--- src/rtl/mem_arbiter.sv ---
// Shares the single-port RAM between the CPU and one DMA requester, stalling the CPU
// through cpu_RDY while DMA owns the port and capping DMA bursts at MAX_BURST grants.
module mem_arbiter #(
    parameter int              AW        = 24,
    parameter int              DW        = 8,
    parameter int              MAX_BURST = 16,
    parameter logic [AW-1:0]   VEC_BASE  = 24'hFFFFF0
) (
    input  logic          clk,
    input  logic          reset,
    input  logic          ext_rdy,
    input  logic [AW-1:0] cpu_AB,
    input  logic [DW-1:0] cpu_DO,
    input  logic          cpu_WE,
    output logic [DW-1:0] cpu_DI,
    output logic          cpu_RDY,
    input  logic          dma_req,
    input  logic [AW-1:0] dma_addr,
    input  logic [DW-1:0] dma_wdata,
    input  logic          dma_we,
    output logic          dma_gnt,
    output logic          dma_rvalid,
    output logic [DW-1:0] dma_rdata,
    output logic          dma_err,
    output logic [AW-1:0] mem_AB,
    output logic [DW-1:0] mem_DO,
    output logic          mem_WE,
    output logic          mem_RDY,
    input  logic [DW-1:0] mem_DI,
    output logic          dbg_state_o,
    output logic [7:0]    dbg_burst_cnt_o
);

    typedef enum logic {
        S_CPU = 1'b0,
        S_DMA = 1'b1
    } state_t;

    typedef enum logic [1:0] {
        OWN_NONE = 2'd0,
        OWN_CPU  = 2'd1,
        OWN_DMA  = 2'd2
    } owner_t;

    localparam logic [7:0] BURST_LAST = 8'(MAX_BURST - 1);

    state_t        state_q;
    logic [7:0]    burst_cnt_q;
    owner_t        owner_q;
    owner_t        owner_d;
    logic [DW-1:0] cpu_di_hold_q;
    logic          dma_rvalid_q;
    logic          dma_err_q;
    logic          in_dma;
    logic          vec_hit;

    assign in_dma  = (state_q == S_DMA);
    assign vec_hit = (dma_addr >= VEC_BASE);

    // Handshake: a DMA access is accepted in every cycle where dma_req and dma_gnt are
    // both high; an accepted read returns dma_rdata with dma_rvalid exactly one cycle later.
    assign mem_AB  = in_dma ? dma_addr  : cpu_AB;
    assign mem_DO  = in_dma ? dma_wdata : cpu_DO;
    assign mem_WE  = in_dma ? (dma_we & dma_req & ~vec_hit) : cpu_WE;
    assign mem_RDY = in_dma ? (ext_rdy & dma_req) : ext_rdy;
    assign cpu_RDY = ~in_dma & ext_rdy;
    assign dma_gnt = in_dma & ext_rdy & dma_req;

    // The CPU sees live RAM data only right after its own access; otherwise the held copy.
    assign cpu_DI     = (owner_q == OWN_CPU) ? mem_DI : cpu_di_hold_q;
    assign dma_rdata  = mem_DI;
    assign dma_rvalid = dma_rvalid_q;
    assign dma_err    = dma_err_q;

    assign dbg_state_o     = state_q;
    assign dbg_burst_cnt_o = burst_cnt_q;

    always_comb begin
        owner_d = OWN_NONE;
        if (mem_RDY) begin
            owner_d = in_dma ? OWN_DMA : OWN_CPU;
        end
    end

    always_ff @(posedge clk or posedge reset) begin
        if (reset) begin
            state_q     <= S_CPU;
            burst_cnt_q <= '0;
        end else if (ext_rdy) begin
            case (state_q)
                S_CPU: begin
                    if (dma_req) begin
                        state_q     <= S_DMA;
                        burst_cnt_q <= '0;
                    end
                end
                S_DMA: begin
                    if (!dma_req || burst_cnt_q == BURST_LAST) begin
                        state_q <= S_CPU;
                    end else begin
                        burst_cnt_q <= burst_cnt_q + 8'd1;
                    end
                end
                default: state_q <= S_CPU;
            endcase
        end
    end

    always_ff @(posedge clk or posedge reset) begin
        if (reset) begin
            owner_q       <= OWN_CPU;
            cpu_di_hold_q <= '0;
            dma_rvalid_q  <= 1'b0;
            dma_err_q     <= 1'b0;
        end else begin
            dma_rvalid_q <= dma_gnt & ~dma_we;
            dma_err_q    <= dma_gnt & dma_we & vec_hit;
            if (ext_rdy) begin
                owner_q <= owner_d;
                if (owner_q == OWN_CPU) begin
                    cpu_di_hold_q <= mem_DI;
                end
            end
        end
    end

endmodule

--- config.mk ---
export PLATFORM = ihp-sg13g2
export DESIGN_NAME = mem_arbiter
export DESIGN_NICKNAME = d
export VERILOG_FILES = /design/src/rtl/mem_arbiter.sv
export SDC_FILE = /design/constraint.sdc
export NUM_CORES = 1
export LEC_CHECK = 0
export BUFFER_PORTS_ARGS = -buffer_cell sg13g2_buf_2
export CAP_MARGIN = 0
export CORE_MARGIN = 20
export CORE_UTILIZATION = 41
export DETAILED_ROUTE_END_ITERATION = 12
export PLACE_DENSITY = 0.81
export SYNTH_ARGS = -nofsm -noshare
export SYNTH_HDL_FRONTEND = slang
export SYNTH_SLANG_ARGS = --single-unit
--- constraint.sdc ---
create_clock -name clk -period 0.9 [get_ports clk]
set_input_delay 0.045 -clock clk [delete_from_list [all_inputs] [get_ports clk]]
set_output_delay 0.045 -clock clk [all_outputs]
set_load 0.005 [all_outputs]
==> results by group, run 1 <==
Run status
  – Status: finished with violations
  – Failing checks: setup timing

Floorplanning
  – Chip width: 121 um
  – Die H: between 100 and 150 um
  – Initial Util: 0.443
  – Core Box Area: 6130 um^2
  – # Taps: 0
  – Die area: about 15,000 um^2
  – Cell row count: 20
  – Io pins: 141

Clock network
  – Clock slew at reported path FFs: around 0.04 ns
  – Sink Count: 21
  – Clk Latency, worst-skew pair: roughly 0.19 ns
  – Bufs on Longest Clock Path: 2
  – CTS tree: built
  – Num CTS Buffers: 5
  – Clock Tree Root: buf_4
  – H-tree levels: 2

STA
  – RSZ-0062 raised after global routing: yes
  – Min Tclk post-route: 0.909 ns
  – Worst Tran Pin Value: roughly 0.18 ns
  – Max-fanout violation count: 0
  – Clock Skew: roughly 0.0043 ns
  – Worst slew margin: 0.930
  – Achievable Freq: about 1100 MHz
  – Final setup fails: 8
  – Fin. max-slew vios: 0
  – Crit share post-route: 1.01
  – PnR worst setup slack: -0.00851 ns
  – Final hold violations: 0

Global routing
  – Gr usage total: 0.0824
  – First-pass GRT wire length: between 10 and 15 mm
  – Overflow after GRT: 0
  – Pin count of the biggest net entering global routing: 9
  – Vias in the first global route: 1,701
  – Initial antenna violation count: 0

Final layout
  – Reg area: between 1000 and 1500 um^2
  – Share of post-route cells with drive strength above 1: 0.516
  – Multi-input gate area: between 1500 and 2000 um^2
  – Final Util: 0.705
  – Area Overhead vs Synth: 59.1%
  – Fill cells: ~310
  – Antenna cells: 0
  – Final nets: a little under 400

Synth
  – Synth top area share: 0.379
  – Average size of a mapped cell: 18.0 um^2
  – Synth warn: 1
  – Synthesized flop and latch total: 21
  – Syn nets: approximately 230
  – Top_reg_cell synth: dfrbpq_1
  – Yosys cell types: 26
  – Synth top area cells: dfrbpq_1 38%, mux2_1 33%, nand4_1 3.2%
  – Seq/Total Area, Yosys: 0.379
  – Area leader, netlist: dfrbpq_1
  – Gate count of the mapped netlist: between 150 and 200
  – Post-Syn Area: about 2700 um^2

Setup path
  – Crit-path max FO: 8
  – Reg2reg setup slack: 0.02 ns
  – Most frequent CP cell: buf_16
  – WP data arrival: between 0.8 and 0.9 ns
  – Critical path class: flop to primary output
  – Setup crit start kind: flop
  – Slowest library cell on the worst path: dfrbpq_2
  – Slowest stage delay, CP: 0.20 ns
  – Reg2Reg Depth: 4
  – Worst-path cell chain: buf_8 > buf_16 > buf_16 > mux2_1 > buf_2
  – R2r endpoint: dbg_burst_cnt_o[6]
  – CP required: 0.85 ns
  – Nature of the critical path endpoint: primary output
  – Critical register-to-register path startpoint: dbg_burst_cnt_o[3]

Placement
  – GPL Wtd Cong: 0.652
  – Port bufs: 140
  – Hpwl dp: around 7.9 mm

Detailed routing
  – DRT iter0 DRCs: 64
  – Vias per cell: 5.28
  – Wire per inst: just under 30 um
  – Initial DRT Pass Iterations: 4
  – Detail Route Antenna Nets: 0
  – Vias: 1,657
  – Final wirelength: 9.13 mm
  – Drt drc: 0

Job
  – Max_cap viols: 0

Power and ir drop
  – Pwr/cell area: around 660 nW/um^2
  – P_leak: between 100 and 150 nW
  – VDD IR max: 8.04 mV
  – Pwr Total: about 2.9 mW

Worst hold path
  – Hold endpoint: dbg_state_o
  – Hold depth: 3
  – Worst hold start: ext_rdy
  – Worst Hold Class: primary input to flop
cell type report:
cell class	count	area share
Timing Repair Buffer	171	0.382
Sequential cell	21	0.238
Multi-Input combinational cell	108	0.351
Inverter	6	0.00840
Clock inverter	3	0.00378
Clock buffer	5	0.0168
layout by cell type, fill, tap and decap left out, drive strengths merged, types with 4 or more instances in the layout:
cell type    n
a21oi        6
and2         5
buf        175
dfrbpq      21
inv          9
mux2        49
nand2        5
nand3        5
nand4        8
nor2         4
o21ai        4
synth_stat cells, types with 3 or more instances:
| cell type | n |
|---|---|
| nor3_1 | 3 |
| dfrbpq_1 | 21 |
| nand3_1 | 5 |
| buf_1 | 11 |
| and4_1 | 3 |
| nand2_1 | 5 |
| mux2_1 | 49 |
| nor2_1 | 3 |
| buf_2 | 3 |
| o21ai_1 | 4 |
| inv_1 | 5 |
| nand4_1 | 8 |
| a221oi_1 | 3 |
| a21oi_1 | 6 |
| and2_1 | 5 |
metrics by stage:
stage	worst slack, ns	instances	hold WS (ns)	instance area, um^2	TNS [ns]
after detailed placement	0.0231	300	0.186	4080	0
after global routing	-0.0593	314	0.109	4320	-0.916
final	-0.00851	314	0.0960	4320	-0.0370
after floorplan	0.0443	151	0.101	2720	0
after CTS	-0.0176	311	0.0822	4270	-0.220
after global placement	0.0811	300	0.183	4080	0
worst max-delay path, delay by kind of cell (launching register included):
family                 cells  cell delay (ns)
DFF                        1             0.20
muxes                      1             0.15
buffers and inverters      4             0.31
repair_timing:
action | CTS | global route
setup buffers | 2 | 3
resized for setup | 8 | 4
endpoints found under the hold margin | 1 | 0
setup endpoints to repair | 32 | 35
hold buffers | 1 | 0
pin swaps | 0 | 2
sequential cells by signal (all words and copies together) (netlist names):
register and cells:
cpu_di_hold_q 8, dbg_burst_cnt_o 8, dbg_state_o 1, dma_err 1
dma_rvalid 1, owner_q 2
worst max-delay path by stage:
stage | from | endpoint | slack, ns | cells past startpoint
2_1_floorplan | dbg_burst_cnt_o[0] | dbg_burst_cnt_o[4] | 0.04 | 3
3_3_place_gp | dbg_burst_cnt_o[5] | dbg_burst_cnt_o[3] | 0.08 | 3
3_5_place_dp | dbg_state_o | dbg_burst_cnt_o[6] | 0.02 | 3
4_1_cts | dbg_state_o | mem_DO[0] | -0.02 | 5
5_1_grt | dbg_state_o | mem_DO[0] | -0.06 | 5
6_report | dbg_state_o | mem_DO[0] | -0.009 | 5
where the power goes:
group	total (mW)	switching, mW	internal, mW
logic	0.929	0.360	0.568
clock network	0.423	0.208	0.215
registers	1.52	0.0522	1.47
total	2.87	0.621	2.25
layer usage:
| layer | share of wire | GRT usage | wire length, um |
|---|---|---|---|
| Metal4 | 0.011 | 0 | 104 |
| Metal3 | 0.42 | 0.120 | 3820 |
| Metal2 | 0.57 | 0.223 | 5200 |
| Metal5 | 0 | 0 | 0 |
cell families after synthesis:
logic type | synth area share
muxes | 0.327
and+or+nand+nor | 0.166
buffers and inverters | 0.0695
DFF | 0.379
AOI/OAI and AO/OA | 0.0588
No activity file was read; power rests on OpenSTA's default activity.
==> inputs of run 2 (changes only) <==
--- a/config.mk
+++ b/config.mk
@@ -14,3 +14,4 @@
 export SYNTH_ARGS = -nofsm -noshare
 export SYNTH_HDL_FRONTEND = slang
 export SYNTH_SLANG_ARGS = --single-unit
+export TNS_END_PERCENT = 20
==> results by group, run 2 (same netlist as run 1, synthesis figures left out) <==
Run status
  – Status: finished with violations
  – Failing checks: setup timing

STA
  – Min Tclk post-route: 0.919 ns
  – Crit share post-route: 1.02
  – Final setup fails: 18
  – Setup TNS Final: -0.161 ns
  – Achievable Freq: roughly 1100 MHz
  – Worst Tran Pin Value: between 0.2 and 0.25 ns
  – PnR worst setup slack: -0.0187 ns
  – Clock Skew: roughly 0.0043 ns
  – RSZ-0062 raised after global routing: yes
  – Fin. max-slew vios: 0
  – Worst slew margin: 0.912
  – Final hold violations: 0
  – Max-fanout violation count: 0

Setup path
  – Instance count on the critical path: 5
  – Critical register-to-register path startpoint: dbg_burst_cnt_o[1]
  – Slowest stage delay, CP: about 0.21 ns
  – Setup crit end: mem_DO[0]
  – Critical path class: flop to primary output
  – Reg2reg setup slack: approximately 0.02 ns
  – Crit-path max FO: 8
  – Setup crit start kind: flop
  – Reg2Reg Depth: 3
  – Top Family by Delay on Critical Path: buffers and inverters
  – Most frequent CP cell: buf_16
  – Nature of the critical path endpoint: primary output
  – R2r endpoint: dbg_burst_cnt_o[1]
  – Critical path buffer and inverter count: 4
  – Worst-path cell chain: buf_8 > buf_16 > buf_16 > mux2_1 > buf_2
  – Slowest library cell on the worst path: dfrbpq_2
  – CP required: ~0.85 ns
  – Crit path from: dbg_state_o
  – WP data arrival: between 0.8 and 0.9 ns

Final layout
  – Share of post-route cells with drive strength above 1: 0.516
  – Multi-input gate area: ~1500 um^2
  – Reg area: ~1000 um^2
  – Post-route cell area: between 4000 and 5000 um^2
  – Antenna cells: 0
  – Most common cell after layout, fill and taps aside: buf_2
  – Fill cells: around 310
  – Final nets: between 300 and 400
  – Most frequent cells in the layout: 143 x buf_2, 49 x mux2_1, 20 x dfrbpq_1, 17 x buf_1, 8 x nand4_1
  – Area Overhead vs Synth: 57.6%

Clock network
  – Clk Latency, worst-skew pair: ~0.19 ns
  – Sink Count: 21
  – H-tree levels: 2
  – CTS tree: built
  – Num CTS Buffers: 5
  – Clock Tree Root: buf_4
  – Bufs on Longest Clock Path: 2
  – Clock slew at reported path FFs: around 0.04 ns

Global routing
  – Overflow after GRT: 0
  – Gr usage total: 0.0816
  – Vias in the first global route: ~1,700
  – First-pass GRT wire length: 12.6 mm
  – Initial antenna violation count: 0
  – Pin count of the biggest net entering global routing: 9

Floorplanning
  – Die area: ~15,000 um^2
  – Chip width: around 120 um
  – Cell row count: 20
  – Initial Util: 0.443
  – Die H: 121 um
  – Core Box Area: between 6000 and 7000 um^2
  – # Taps: 0
  – Io pins: between 100 and 150

Detailed routing
  – Wire per inst: between 20 and 30 um
  – Metal2 Routed Length: just over 5 mm
  – Metal4 wire length: ~190 um
  – Top Layer Used: Metal4
  – Drt drc: 0
  – Detail Route Antenna Nets: 0
  – Metal3 wire len: 3.80 mm
  – Vias: 1,664
  – Final wirelength: between 9 and 10 mm
  – Vias per cell: about 5.4
  – Initial DRT Pass Iterations: 5
  – DRT iter0 DRCs: 53

Placement
  – Port bufs: 140
  – Hpwl dp: between 7 and 8 mm
  – GPL Wtd Cong: approximately 0.65
  – Placed cell area: approximately 4000 um^2

Worst hold path
  – Hold depth: 3
  – Worst Hold Class: primary input to flop

Power and ir drop
  – Flop pwr share: 0.532
  – Net Switching: 613 uW
  – Switch share: 0.215
  – Pwr/cell area: between 600 and 700 nW/um^2
  – VDD IR max: ~8 mV
  – Gate power share: 0.321
  – P_leak: approximately 150 nW
  – P_int: between 2 and 2.5 mW
  – Clock share of power: 0.147

Job
  – Max_cap viols: 0
-- run 2: changes by cell type in the layout (fill, tap and decap cells not counted), sizes merged --
| cell | before | now |
|---|---|---|
| buf | 175 | 171 |
-- run 2: metrics by stage --
step	total power [mW]	hold slack, ns	utilization	cells	setup WS, ns
3_5_place_dp	2.42	0.186	0.666	300	0.0231
4_1_cts	2.86	0.0822	0.689	309	-0.0297
3_3_place_gp	2.40	0.183	0.666	300	0.0811
2_1_floorplan	1.94	0.101	-	151	0.0443
6_report	2.86	0.100	0.698	310	-0.0187
5_1_grt	2.98	0.109	0.698	310	-0.0749
-- run 2: worst min path at each step --
stage	startpoint	endpoint	slack [ns]
after floorplan	dma_we	dma_rvalid	0.10
after global routing	ext_rdy	dbg_state_o	0.11
after global placement	dma_we	dma_rvalid	0.18
after detailed placement	dma_we	dma_rvalid	0.19
final	ext_rdy	dbg_state_o	0.10
after CTS	ext_rdy	dbg_state_o	0.08
-- run 2: worst reg2reg max path: stages (launching register included) --
cell      delay (ns)
dfrbpq_1        0.20
and4_1          0.22
nand3_1         0.18
a221oi_1        0.15
-- run 2: power by group through the flow --
stage | logic, mW | registers, mW | clock network [mW]
final | 0.917 | 1.52 | 0.419
after global routing | 0.988 | 1.53 | 0.460
after CTS | 0.910 | 1.52 | 0.433
after detailed placement | 0.886 | 1.53 | 0
after global placement | 0.870 | 1.53 | 0
after floorplan | 0.407 | 1.54 | 0
-- run 2: metal layers --
metal	vias up	track usage
Metal2	730	0.220
Metal1	894	-
Metal3	40	0.119
Metal4	0	0
Metal5	-	0
-- run 2: repair_timing --
| item | 4_1_cts | 5_1_grt |
|---|---|---|
| cloned | 0 | 0 |
| gates resized for setup | 6 | 5 |
| pin swaps | 0 | 2 |
| hold buffers | 1 | 0 |
| hold endpoints to repair | 1 | 0 |
| endpoints found under the setup margin | 32 | 35 |
| setup buffers | 0 | 1 |
-- run 2: layout make-up --
| class | instances | area share |
|---|---|---|
| multi-input combinational | 108 | 0.353 |
| timing repair buffer | 167 | 0.377 |
| clock inverter | 3 | 0.00381 |
| inverter | 6 | 0.00847 |
| sequential | 21 | 0.241 |
| clock buffer | 5 | 0.0169 |
